$ cat src/rtl/seq_mult_alu.sv
// Sequential shift-add multiplier with start/busy/done handshake and seven-segment readout.
// Optional two's-complement operands when SEQ_MULT_SIGNED_EN is defined.
module seq_mult_alu #(
  parameter int unsigned WIDTH = 4
) (
  input  logic                   clk,
  input  logic                   rst_n,
  input  logic                   start,
  input  logic [WIDTH-1:0]       a,
  input  logic [WIDTH-1:0]       b,
  output logic                   busy,
  output logic                   done,
  output logic [2*WIDTH-1:0]     product,
  output logic [7*(WIDTH/4)-1:0] hex_a,
  output logic [7*(WIDTH/4)-1:0] hex_b,
  output logic [7*(WIDTH/2)-1:0] hex_p
);

  localparam int unsigned PW = 2 * WIDTH;
  localparam int unsigned NA = WIDTH / 4;
  localparam int unsigned NP = WIDTH / 2;
  localparam int unsigned CW = $clog2(WIDTH + 1);

  if (WIDTH < 4 || WIDTH > 16 || (WIDTH % 4) != 0) begin : g_bad_width
    $error("seq_mult_alu: WIDTH must be a multiple of 4 in 4..16");
  end

  typedef enum logic [1:0] {IDLE, RUN, DONE} state_t;

  state_t           state;
  logic [WIDTH-1:0] cap_a, cap_b, mcand;
  logic [PW-1:0]    acc;
  logic [CW-1:0]    cnt;
  logic [WIDTH:0]   sum_c;
  logic [WIDTH-1:0] mag_a_c, mag_b_c;
  logic [PW-1:0]    result_c;

`ifdef SEQ_MULT_SIGNED_EN
  logic neg;
  // Magnitudes fit WIDTH bits unsigned, including the most-negative value
  assign mag_a_c  = a[WIDTH-1] ? WIDTH'(0) - a : a;
  assign mag_b_c  = b[WIDTH-1] ? WIDTH'(0) - b : b;
  assign result_c = neg ? PW'(0) - acc : acc;
`else
  assign mag_a_c  = a;
  assign mag_b_c  = b;
  assign result_c = acc;
`endif

  // Conditional add of the multiplicand into the upper half, carry kept
  assign sum_c = {1'b0, acc[PW-1:WIDTH]} + (acc[0] ? {1'b0, mcand} : (WIDTH+1)'(0));

  always_ff @(posedge clk or negedge rst_n) begin
    if (!rst_n) begin
      state   <= IDLE;
      busy    <= 1'b0;
      done    <= 1'b0;
      product <= '0;
      cap_a   <= '0;
      cap_b   <= '0;
      mcand   <= '0;
      acc     <= '0;
      cnt     <= '0;
`ifdef SEQ_MULT_SIGNED_EN
      neg     <= 1'b0;
`endif
    end else begin
      case (state)
        IDLE: begin
          done <= 1'b0;
          if (start) begin
            cap_a <= a;
            cap_b <= b;
            mcand <= mag_a_c;
            acc   <= {WIDTH'(0), mag_b_c};
            cnt   <= CW'(WIDTH);
            busy  <= 1'b1;
`ifdef SEQ_MULT_SIGNED_EN
            neg   <= a[WIDTH-1] ^ b[WIDTH-1];
`endif
            state <= RUN;
          end
        end
        RUN: begin
          acc <= {sum_c, acc[WIDTH-1:1]};
          cnt <= cnt - CW'(1);
          if (cnt == CW'(1)) state <= DONE;
        end
        DONE: begin
          product <= result_c;
          done    <= 1'b1;
          busy    <= 1'b0;
          state   <= IDLE;
        end
        default: state <= IDLE;
      endcase
    end
  end

  function automatic logic [6:0] seg7(input logic [3:0] n);
    case (n)
      4'h0: seg7 = 7'b1000000;
      4'h1: seg7 = 7'b1111001;
      4'h2: seg7 = 7'b0100100;
      4'h3: seg7 = 7'b0110000;
      4'h4: seg7 = 7'b0011001;
      4'h5: seg7 = 7'b0010010;
      4'h6: seg7 = 7'b0000010;
      4'h7: seg7 = 7'b1111000;
      4'h8: seg7 = 7'b0000000;
      4'h9: seg7 = 7'b0010000;
      4'hA: seg7 = 7'b0001000;
      4'hB: seg7 = 7'b0000011;
      4'hC: seg7 = 7'b1000110;
      4'hD: seg7 = 7'b0100001;
      4'hE: seg7 = 7'b0000110;
      default: seg7 = 7'b0001110;
    endcase
  endfunction

  // Digits decode only registered values
  for (genvar k = 0; k < NA; k++) begin : g_hex_ab
    assign hex_a[7*k +: 7] = seg7(cap_a[4*k +: 4]);
    assign hex_b[7*k +: 7] = seg7(cap_b[4*k +: 4]);
  end

  for (genvar k = 0; k < NP; k++) begin : g_hex_p
    assign hex_p[7*k +: 7] = seg7(product[4*k +: 4]);
  end

endmodule

$ cat config.mk
export PLATFORM = ihp-sg13g2
export DESIGN_NAME = seq_mult_alu
export DESIGN_NICKNAME = d
export VERILOG_FILES = /design/src/rtl/seq_mult_alu.sv
export SDC_FILE = /design/constraint.sdc
export NUM_CORES = 1
export LEC_CHECK = 0
export BUFFER_PORTS_ARGS = -buffer_cell sg13g2_buf_2
export CORE_UTILIZATION = 25
export DETAILED_ROUTE_END_ITERATION = 16
export PLACE_DENSITY = 0.46
export SYNTH_ARGS = -nofsm -noshare
export SYNTH_HDL_FRONTEND = slang
export SYNTH_SLANG_ARGS = --single-unit
export TNS_END_PERCENT = 20
$ cat constraint.sdc
create_clock -name clk -period 1.33 [get_ports clk]
set_input_delay 0.1995 -clock clk [delete_from_list [all_inputs] [get_ports clk]]
set_output_delay 0.1995 -clock clk [all_outputs]
set_load 0.005 [all_outputs]
# After elaboration in Yosys (flattened, before gate mapping)
# Memory sizes are Yosys's and may differ from the RTL's.
# Index checks and enable logic that the tools add are counted.
[op_classes]
addsub = 2
n_eq_ne = 5
mux = 11
reduce_logical = 7
[op_table]
columns = ["op", "count"]
rows = [
  ["8-bit one-hot mux with 2 select lines", 1],
  ["8-bit 2-to-1 mux", 1],
  ["2-bit AND reduction", 4],
  ["3-bit one-hot mux with 2 select lines", 1],
  ["4-bit by 4-bit adder with 5-bit output", 1],
  ["2-bit 2-to-1 mux", 2],
  ["4-bit 2-to-1 mux", 1],
  ["2-bit inequality test (second input constant)", 2],
  ["1-bit one-hot mux with 2 select lines", 2],
  ["2-bit one-hot mux with 2 select lines", 1],
  ["2-bit nonzero test", 2],
  ["3-bit by 1-bit == test with 1-bit output (second input constant)", 1],
  ["3-bit 2-to-1 mux", 1],
  ["3-bit by 1-bit subtractor with 3-bit output (second input constant)", 1],
  ["2-bit by 1-bit == test with 1-bit output (second input constant)", 1],
  ["2-bit == test (second input constant)", 1],
  ["2-bit logical NOT", 1],
  ["1-bit 2-to-1 mux", 1],
]
[totals]
ff_bits = 31
rom_bits = 448
input_bits = 11
out_inout_bits = 38
elab_cells = 37
mem_count = 4
[mem_list]
columns = ["name", "words", "width", "rd", "rd_ports_with_merged_regs", "write_ports", "line_no", "rtl"]
rows = [
  ["(no name shown)", 16, 7, 1, 0, 0, "101", "case (n)"],
  ["(no name shown)", 16, 7, 1, 0, 0, "101", ""],
  ["(no name shown)", 16, 7, 1, 0, 0, "101", ""],
  ["(no name shown)", 16, 7, 1, 0, 0, "101", ""],
]

# Logic depth before layout (Yosys ltp)
# Gate-level depths: netlist (run 1).
[depth]
depth_word = 3
mapped_depth = 6
mapped_depth_nobuf = 5

# Worst setup path before layout (run 1)
# No wires, ideal clock.
[synth_timing]
path_type = "register to output"
from = "register product[7]"
to = "output hex_p[7]"
t_arrival_ns = 0.710
t_required_ns = 1.131
slack_ns = 0.421
stages_incl_launch_ff = 7
path_buffers = 1
cell_sequence = "dfrbpq_1 -> buf_1 -> nand2b_1 -> nand3_1 -> o21ai_1 -> nand2_1 -> o21ai_1"
[synth_via]
elab_chain_cells = 1
[synth_rtl]
columns = ["element", "line_no", "rtl"]
rows = [
  ["from (decl)", "13", "output logic [2*WIDTH-1:0] product,"],
  ["from (signal assigned)", "90", "product <= result_c;"],
  ["memory read 16 x 7 bit", "-", ""],
  ["to (decl)", "16", "output logic [7*(WIDTH/2)-1:0] hex_p"],
]
# Every way passes these cells.

# Final worst setup path (run 1)
[layout_timing]
from = "register cap_b[0]"
to = "output hex_b[5]"
[layout_via]
elab_chain_cells = 1
[layout_rtl]
columns = ["element", "line_no", "rtl"]
rows = [
  ["from (decl)", "31", "logic [WIDTH-1:0] cap_a, cap_b, mcand;"],
  ["from (signal assigned)", "60", "cap_b <= '0;"],
  ["from (signal assigned)", "73", "cap_b <= b;"],
  ["memory read 16 x 7 bit", "-", ""],
  ["to (decl)", "15", "output logic [7*(WIDTH/4)-1:0] hex_b,"],
]
# Every way passes these cells.

==> results_dict.tcl, run 1 <==
set metrics [dict create \
    grt_pass1_wl_mm 12.7 \
    netlist.area_leader.share_pct 38.5 \
    synthDistinctLibCells 28 \
    min_period_over_period_pct 89.6 \
    slowest_stage "dfrbpq_1" \
    core.rowCount 32 \
    ant_nets 0 \
    wl_per_cell_um 21.8 \
    clk_latency_ns 0.22 \
    yosysTopAreaCell "dfrbpq_1" \
    wl_metal4_um 73 \
    finalSetupTns_ns 0 \
    port_buffers 48 \
    io_pins 49 \
    cp_cell_sequence "buf_1, and2_1, a21oi_1, o21ai_1, buf_2" \
    achievable-frequency_mhz 839 \
    p_int_mw 3.41 \
    p_seq_share_pct 41.5 \
    ir_drop_mv 33.5 \
    cts_tree "built" \
    switchingPower_mw 1.85 \
    powerDensity_nw_per_um2 1130 \
    p_comb_share_pct 49.8 \
    arrival_ns 0.99 \
    outcome "finished, final reports clean" \
    ys_seq_area_share_pct 38.5 \
    place_inst 348 \
    cts_max_level 3 \
    cts_setup_buffers 0 \
    critPathKind "reg -> out" \
    yosys_warnings 1 \
    drive_gt1_share_pct 19.8 \
    critPathLaunchType "register" \
    numCtsBuffers 9 \
    fin_ws_ns 0.139 \
    syn_nets 295 \
    worst_pin_slew_ns 0.266 \
    drtIter0Drc 126 \
    drv_fanout 0 \
    antenna_found_initial 0 \
    hold_viol 0 \
    post-place-ws_ns 0.314 \
    hold_class "in -> reg" \
    clkSinkCount 31 \
    final_max_slew_viol_count 0 \
    wl_metal2_mm 4.14 \
    core_area_sq_um 15200 \
    grt_max_degree 9 \
    avgSynthCellArea_sq_um 13.9 \
    critPathMaxStageDelay_ns 0.22 \
    track_usage_pct 4.25 \
    start_util_pct 26.0 \
    dieArea_sq_um 25800 \
    synthFlopType "dfrbpq_1" \
    final_nets 370 \
    ys_top_cells_by_area "dfrbpq_1 (39%), o21ai_1 (12%), mux2_1 (7.4%)" \
    drc 0 \
    wirelength_mm 7.80 \
    clockRootBuffer "buf_4" \
    rsz0062_at_grt "false" \
    path_clk_slew_ns 0.04 \
    p_leak_nw 667 \
    setup_violations 0 \
    clk_path_buf_depth 2 \
    fin_util_pct 30.7 \
    worstPathRequired_ns 1.13 \
    relSlewSlack_pct 89.4 \
    synth.cells.most_frequent "o21ai_1 (51), nand2_1 (32), dfrbpq_1 (31)" \
    hpwl_mm 6.13 \
    antennaDiodeCount 0 \
    grt_pass1_vias 2159 \
    yosys_register_bits 31 \
    clkPwrFrac_pct 8.7 \
    p_sw_share_pct 35.2 \
    die_h_um 161 \
    route.vias.total 2074 \
    syn-cell-area_sq_um 3940 \
    vias_per_cell 5.79 \
    end_kind "output port" \
    tap_cells 0 \
    finalWeightedCongestion 0.473 \
    chipWidth_um 161 \
    grt_overflow 0 \
    first_pass_iters 4 \
    final_cells 358 \
    crit_path_max_fanout 8 \
    netlist_instances 284 \
    syn_to_final_growth_pct 18.1 \
    max-cap-violations 0 \
    fin_crit_ns 1.19 \
    clock_skew_ns 0.00331 \
    synth_most_common_cell "o21ai_1" \
    wl_metal3_mm 3.59 \
]
-- critical path, delay by kind of cell (launching register included) --
family | cells | cell delay (ns)
buf+inv | 2 | 0.27
compound gates | 2 | 0.15
simple gates | 1 | 0.13
flops | 1 | 0.22
-- power groups by stage --
stage               sequential, mW  clock [mW]  combinational [mW]
floorplan                     2.02           0                1.82
global placement              2.20           0                2.65
detailed placement            2.21           0                2.64
CTS                           2.19       0.476                2.65
global route                  2.26       0.518                2.99
finish                        2.18       0.460                2.63
-- cell families after synthesis --
logic type,count (synthesis),synth area share [%]
AO/OA/AOI/OAI,83,20.2
XOR/XNOR,9,3.31
buffers and inverters,42,7.50
flip-flops,31,38.5
multiplexers,16,7.36
AND/OR/NAND/NOR,103,23.1
-- registers in the layout (all words and copies together), names as in the netlist --
signal	flops
acc	8
product	8
cap_b	4
mcand	4
cnt	3
state	2
busy	1
done	1
-- layout make-up --
type	instances	area, sq um
flip-flops and latches	31	1520
repair buffers	87	751
clock buffers	9	131
clock inverters	1	5.44
inverters	19	107
multi-input cells	211	2140
fillers	1080	10500
-- layer usage --
| metal | share of wire (%) | track usage, % |
|---|---|---|
| Metal4 | 0.94 | 0 |
| Metal5 | 0 | 0 |
| Metal3 | 46 | 6.78 |
| Metal2 | 53 | 10.7 |
-- final timing paths --
check / start / endpoint / slack [ns] / cells past startpoint
hold reg to reg: done / done / 0.33 / 2
setup reg to reg: state[0] / acc[6] / 0.30 / 5
hold / removal: a[1] / mcand[1] / 0.14 / 3
min in group asynchronous: rst_n / cap_b[1] / 0.20 / 1
setup / recovery: cap_b[0] / hex_b[5] / 0.14 / 5
max in group asynchronous: rst_n / acc[6] / 0.79 / 3
-- cell usage in the layout, fill, tap and decap left out, types with 6 or more instances in the layout --
cell type,Yosys,final
mux2_1,16,16
buf_4,0,10
buf_2,5,53
and2_1,7,7
buf_1,17,32
nand2_1,32,32
nor2_1,8,8
xnor2_1,6,6
dfrbpq_1,31,30
o21ai_1,51,51
nand2b_1,12,11
inv_1,19,18
a21oi_1,19,19
nor3_1,18,17
-- through the flow --
stage                     hold WS [ns]  cell area [sq um]  total power [mW]
final                            0.135               4660              5.27
after global routing             0.111               4660              5.76
after floorplan                  0.272               3940              3.84
after detailed placement         0.314               4500              4.84
after CTS                        0.122               4630              5.32
after global placement           0.316               4500              4.85
-- repair_timing --
action | 4_1_cts | 5_1_grt
hold buffers | 0 | 0
endpoints found under the setup margin | 0 | 9
resized for setup | 0 | 8
endpoints found under the hold margin | 0 | 0
(Power assumes the default switching activity.)
==> run 2: changes to the inputs <==
BUFFER_PORTS_ARGS = not set   (was -buffer_cell sg13g2_buf_2)
CORE_UTILIZATION = 35   (was 25)
DONT_BUFFER_PORTS = 1   (was not set)
PLACE_DENSITY = 0.54   (was 0.46)
==> results_dict.tcl, run 2 (synthesized netlist as in run 1, its figures left out) <==
set metrics [dict create \
    core_area_sq_um 10800 \
    clkSinkCount 31 \
    finalWeightedCongestion 0.471 \
    grt_overflow 0 \
    worst_pin_slew_ns 0.382 \
    wirelength_mm 6.97 \
    critPathLaunchType "register" \
    top_regs "acc (8), product (8)" \
    min_period_over_period_pct 92.3 \
    ant_nets 0 \
    cts_tree "built" \
    clk_path_buf_depth 2 \
    grt_pass1_vias 1883 \
    critPathMaxStageDelay_ns 0.22 \
    p_leak_nw 426 \
    antennaDiodeCount 0 \
    critical_path_buf_inv_count 3 \
    drive_gt1_share_pct 6.93 \
    endpoint "hex_a[1]" \
    final_common_cell "o21ai_1" \
    rsz0062_at_grt "false" \
    cp_common_cell "buf_1" \
    drv_fanout 0 \
    finalSetupTns_ns 0 \
    relSlewSlack_pct 84.8 \
    syn_to_final_growth_pct 5.29 \
    postPlaceCellArea_sq_um 4010 \
    worstPathRequired_ns 1.13 \
    numCtsBuffers 9 \
    r2r-start "state[0]" \
    hold_viol 0 \
    critPathKind "reg -> out" \
    whs_ns 0.0771 \
    path_delay_family "buffers and inverters" \
    track_usage_pct 5.02 \
    place_inst 293 \
    final_cell_mix "o21ai_1 (51), nand2_1 (32), dfrbpq_1 (29)" \
    cp-startpoint "mcand[1]" \
    cts_max_level 3 \
    port_buffers 0 \
    clk_latency_ns 0.22 \
    cts_hold_buf 0 \
    max-cap-violations 0 \
    outcome "finished, final reports clean" \
    fin_crit_ns 1.23 \
    arrival_ns 1.03 \
    rrSetupSlack_ns 0.33 \
    crit_path_max_fanout 7 \
    core.rowCount 27 \
    start_util_pct 36.6 \
    powerDensity_nw_per_um2 1150 \
    path_depth 5 \
    path_clk_slew_ns 0.04 \
    drtIter0Drc 111 \
    slowest_stage "dfrbpq_1" \
    wl_per_cell_um 23.0 \
    chipWidth_um 141 \
    reg2reg_to "product[4]" \
    grt_pass1_wl_mm 11.3 \
    antenna_found_initial 0 \
    vias_per_cell 6.20 \
    setup_violations 0 \
    dieArea_sq_um 19900 \
    drc 0 \
    io_pins 49 \
    fin_area_sq_um 4150 \
    final_max_slew_viol_count 0 \
    tap_cells 0 \
    achievable-frequency_mhz 815 \
    clock_skew_ns 0.00379 \
    end_kind "output port" \
    first_pass_iters 4 \
    grt_max_degree 32 \
    die_h_um 141 \
    final_nets 315 \
    hold_class "in -> async" \
    route.vias.total 1879 \
    final_cells 303 \
    hpwl_mm 5.43 \
    reg2regPathDepth 4 \
    clockRootBuffer "buf_4" \
    ir_drop_mv 6.73 \
    cp_cell_sequence "buf_1, buf_1, o21ai_1, a22oi_1, inv_1" \
]
## run 2: cell types whose count changed in the layout (fill, tap and decap cells not counted)
cell and change:
buf_2 -46, buf_1 -8, inv_1 +2, inv_2 -2, buf_4 -1, dfrbpq_1 -1, dfrbpq_2 +1, nand2b_1 +1
nand2b_2 -1, nor3_1 +1, nor3_2 -1
## run 2: what timing repair did
| item | in CTS | in global routing |
|---|---|---|
| setup buffers | 0 | 0 |
| gates resized for setup | 0 | 5 |
| setup endpoints to repair | 0 | 6 |
## run 2: per-layer routing
layer	up-vias	global-route usage, %	part of all wire [%]	routed length [um]
Metal5	-	0	0	0
Metal4	0	0.211	2.2	152
Metal3	20	8.79	48	3350
Metal2	823	11.4	50	3470
Metal1	1036	-	-	-
## run 2: how the worst min path moves through the flow
stage	start	end
6_report	rst_n	cap_b[2]
3_3_place_gp	acc[1]	acc[1]
2_1_floorplan	acc[1]	acc[1]
5_1_grt	a[3]	mcand[3]
3_5_place_dp	b[2]	cap_b[2]
4_1_cts	b[2]	cap_b[2]
## run 2: power breakdown
part | internal (mW) | switching [mW] | total (mW)
Sequential | 1.85 | 0.335 | 2.19
Clock | 0.249 | 0.210 | 0.460
Combinational | 0.952 | 1.16 | 2.11
## run 2: worst register-to-register path, delay by kind of cell, from the launching register on
| family | cells | stage delay, ns |
|---|---|---|
| buffers and inverters | 2 | 0.31 |
| and+or+nand+nor | 1 | 0.16 |
| muxes | 1 | 0.18 |
| DFF | 1 | 0.23 |
## run 2: cell type report
type                            instances  area (sq um)
Fill cell                             717          6630
Timing Repair Buffer                   32           261
Clock inverter                          1          5.44
Sequential cell                        31          1520
Multi-Input combinational cell        211          2130
Clock buffer                            9           131
Inverter                               19           103
## run 2: stage by stage
| stage | worst slack, ns | total power [mW] | utilization (%) |
|---|---|---|---|
| after CTS | 0.0360 | 4.81 | 38.4 |
| after floorplan | 0.421 | 3.84 | - |
| after detailed placement | 0.281 | 4.35 | 37.2 |
| after global routing | 0.00129 | 5.20 | 38.5 |
| after global placement | 0.299 | 4.33 | 37.2 |
| final | 0.103 | 4.76 | 38.5 |
==> run 3: changes to the inputs <==
ABC_AREA = 1   (was not set)
CORE_UTILIZATION = 40   (was 35)
PLACE_DENSITY = 0.6   (was 0.54)
==> results_dict.tcl, run 3 <==
set metrics [dict create \
    drv_fanout 0 \
    yosysTopAreaCell "dfrbpq_1" \
    hold_class "in -> async" \
    arrival_ns 1.01 \
    grt_pass1_vias 1707 \
    critPathLaunchType "register" \
    critPathKind "reg -> out" \
    port_buffers 0 \
    whs_ns 0.0736 \
    synthMuxAreaShare_pct 0 \
    hpwl_mm 4.82 \
    final_cell_mix "nand2_1 (44), inv_1 (42), o21ai_1 (40)" \
    antenna_found_initial 0 \
    end_kind "output port" \
    route.vias.total 1699 \
    clk_latency_ns 0.22 \
    syn_to_final_growth_pct 4.56 \
    ir_drop_mv 16.1 \
    relSlewSlack_pct 92.2 \
    worst_pin_slew_ns 0.196 \
    grt_max_degree 32 \
    wirelength_mm 6.10 \
    setup_violations 0 \
    p_int_mw 2.68 \
    ys_top_cells_by_area "dfrbpq_1 (43%), o21ai_1 (10%), nand2_1 (9.1%)" \
    chipWidth_um 129 \
    postPlaceCellArea_sq_um 3510 \
    yosys_register_bits 31 \
    synth.cells.most_frequent "nand2_1 (44), inv_1 (41), o21ai_1 (40)" \
    dieArea_sq_um 16500 \
    numCtsBuffers 9 \
    die_h_um 129 \
    final_nets 294 \
    synth_comb_area_leader "simple AND/OR/NAND/NOR gates" \
    p_sw_share_pct 36.0 \
    finalSetupTns_ns 0 \
    worstPathRequired_ns 1.13 \
    ff_latch_area_sq_um 1520 \
    synth_simple_gate_area_share_pct 26.6 \
    synth_compound_area_share_pct 20.7 \
    final_common_cell "nand2_1" \
    path_clk_slew_ns 0.04 \
    clk_path_buf_depth 2 \
    antennaDiodeCount 0 \
    clkPwrFrac_pct 11.1 \
    rrSetupSlack_ns 0.39 \
    finalWeightedCongestion 0.481 \
    synth_most_common_cell "nand2_1" \
    drtIter0Drc 94 \
    p_leak_nw 306 \
    crit_path_max_fanout 5 \
    ys_seq_area_share_pct 43.4 \
    drive_gt1_share_pct 8.87 \
    drc 0 \
    tap_cells 0 \
    synth_xor_area_share_pct 0.830 \
    fin_area_sq_um 3660 \
    grt_overflow 0 \
    grt_pass1_wl_mm 9.98 \
    switchingPower_mw 1.51 \
    yosys_warnings 1 \
    syn-cell-area_sq_um 3500 \
    ant_nets 0 \
    fill_cells 568 \
    clock_skew_ns 0.00494 \
    synthFlopType "dfrbpq_1" \
    multi_input_area_sq_um 1690 \
    syn_nets 278 \
    fin_crit_ns 1.21 \
    clkSinkCount 31 \
    rsz0062_at_grt "false" \
    track_usage_pct 5.41 \
    core.rowCount 24 \
    io_pins 49 \
    outcome "finished, final reports clean" \
    achievable-frequency_mhz 828 \
    cts_max_level 3 \
    core_area_sq_um 8450 \
    p_comb_share_pct 38.2 \
    max-cap-violations 0 \
    clockRootBuffer "buf_4" \
    first_pass_iters 4 \
    vias_per_cell 6.02 \
    cts_tree "built" \
    p_seq_share_pct 50.7 \
    powerDensity_nw_per_um2 1140 \
    netlist_instances 267 \
    final_max_slew_viol_count 0 \
    wl_per_cell_um 21.6 \
    netlist.area_leader.share_pct 43.4 \
    hold_viol 0 \
    synthDistinctLibCells 27 \
    fin_util_pct 43.3 \
    avgSynthCellArea_sq_um 13.1 \
    start_util_pct 41.4 \
    min_period_over_period_pct 90.8 \
    cts_hold_buf 0 \
    top_regs "acc (8), product (8)" \
]
-- run 3: cell families after synthesis --
kind of cell,count (synthesis)
compound gates,75
simple gates,111
buf+inv,48
flops,31
xor+xnor,2
-- run 3: path summary, 6_finish.rpt --
path	to	cells after the start	from
max reg2reg	mcand[2]	6	state[0]
min reg2reg	product[4]	2	acc[4]
max	hex_b[1]	7	cap_b[2]
min	cap_b[3]	0	rst_n
min in group clk	cap_b[1]	2	b[1]
max in group asynchronous	acc[7]	0	rst_n
-- run 3: per-layer routing --
layer / vias to the layer above / wire, um / track usage, %
Metal1: 937 / - / -
Metal2: 739 / 3140 / 13.2
Metal3: 23 / 2890 / 8.88
Metal4: 0 / 76 / 0
Metal5: - / 0 / 0
-- run 3: worst max-delay path, stage by stage, from the launching register on --
cell and delay [ns]:
dfrbpq_1 0.23, inv_4 0.05, nor2_1 0.11, inv_1 0.09, nor2_2 0.09, a21oi_1 0.05
nand2b_1 0.10, o21ai_1 0.06
-- run 3: power by group through the flow --
stage / clock network [mW] / logic (mW) / registers [mW]
floorplan: 0 / 1.29 / 2.06
global placement: 0 / 1.59 / 2.14
detailed placement: 0 / 1.61 / 2.14
CTS: 0.480 / 1.61 / 2.13
global route: 0.518 / 1.85 / 2.18
finish: 0.464 / 1.60 / 2.12
-- run 3: final cells by class --
type | count | share of cell area (%)
Timing Repair Buffer | 8 | 1.59
Multi-Input combinational cell | 188 | 46.2
Clock inverter | 1 | 0.149
Inverter | 45 | 6.99
Sequential cell | 31 | 41.5
Clock buffer | 9 | 3.57
-- run 3: per-stage QoR --
step | power [mW] | setup WS (ns) | cells
2_1_floorplan | 3.35 | 0.457 | 267
3_3_place_gp | 3.73 | 0.390 | 272
3_5_place_dp | 3.75 | 0.338 | 272
4_1_cts | 4.22 | 0.100 | 282
5_1_grt | 4.55 | 0.00884 | 282
6_report | 4.18 | 0.122 | 282
-- run 3: what timing repair did --
action | in CTS | in global routing
setup endpoints to repair | 0 | 2
hold endpoints to repair | 0 | 0
setup buffers | 0 | 0
gates resized for setup | 0 | 2
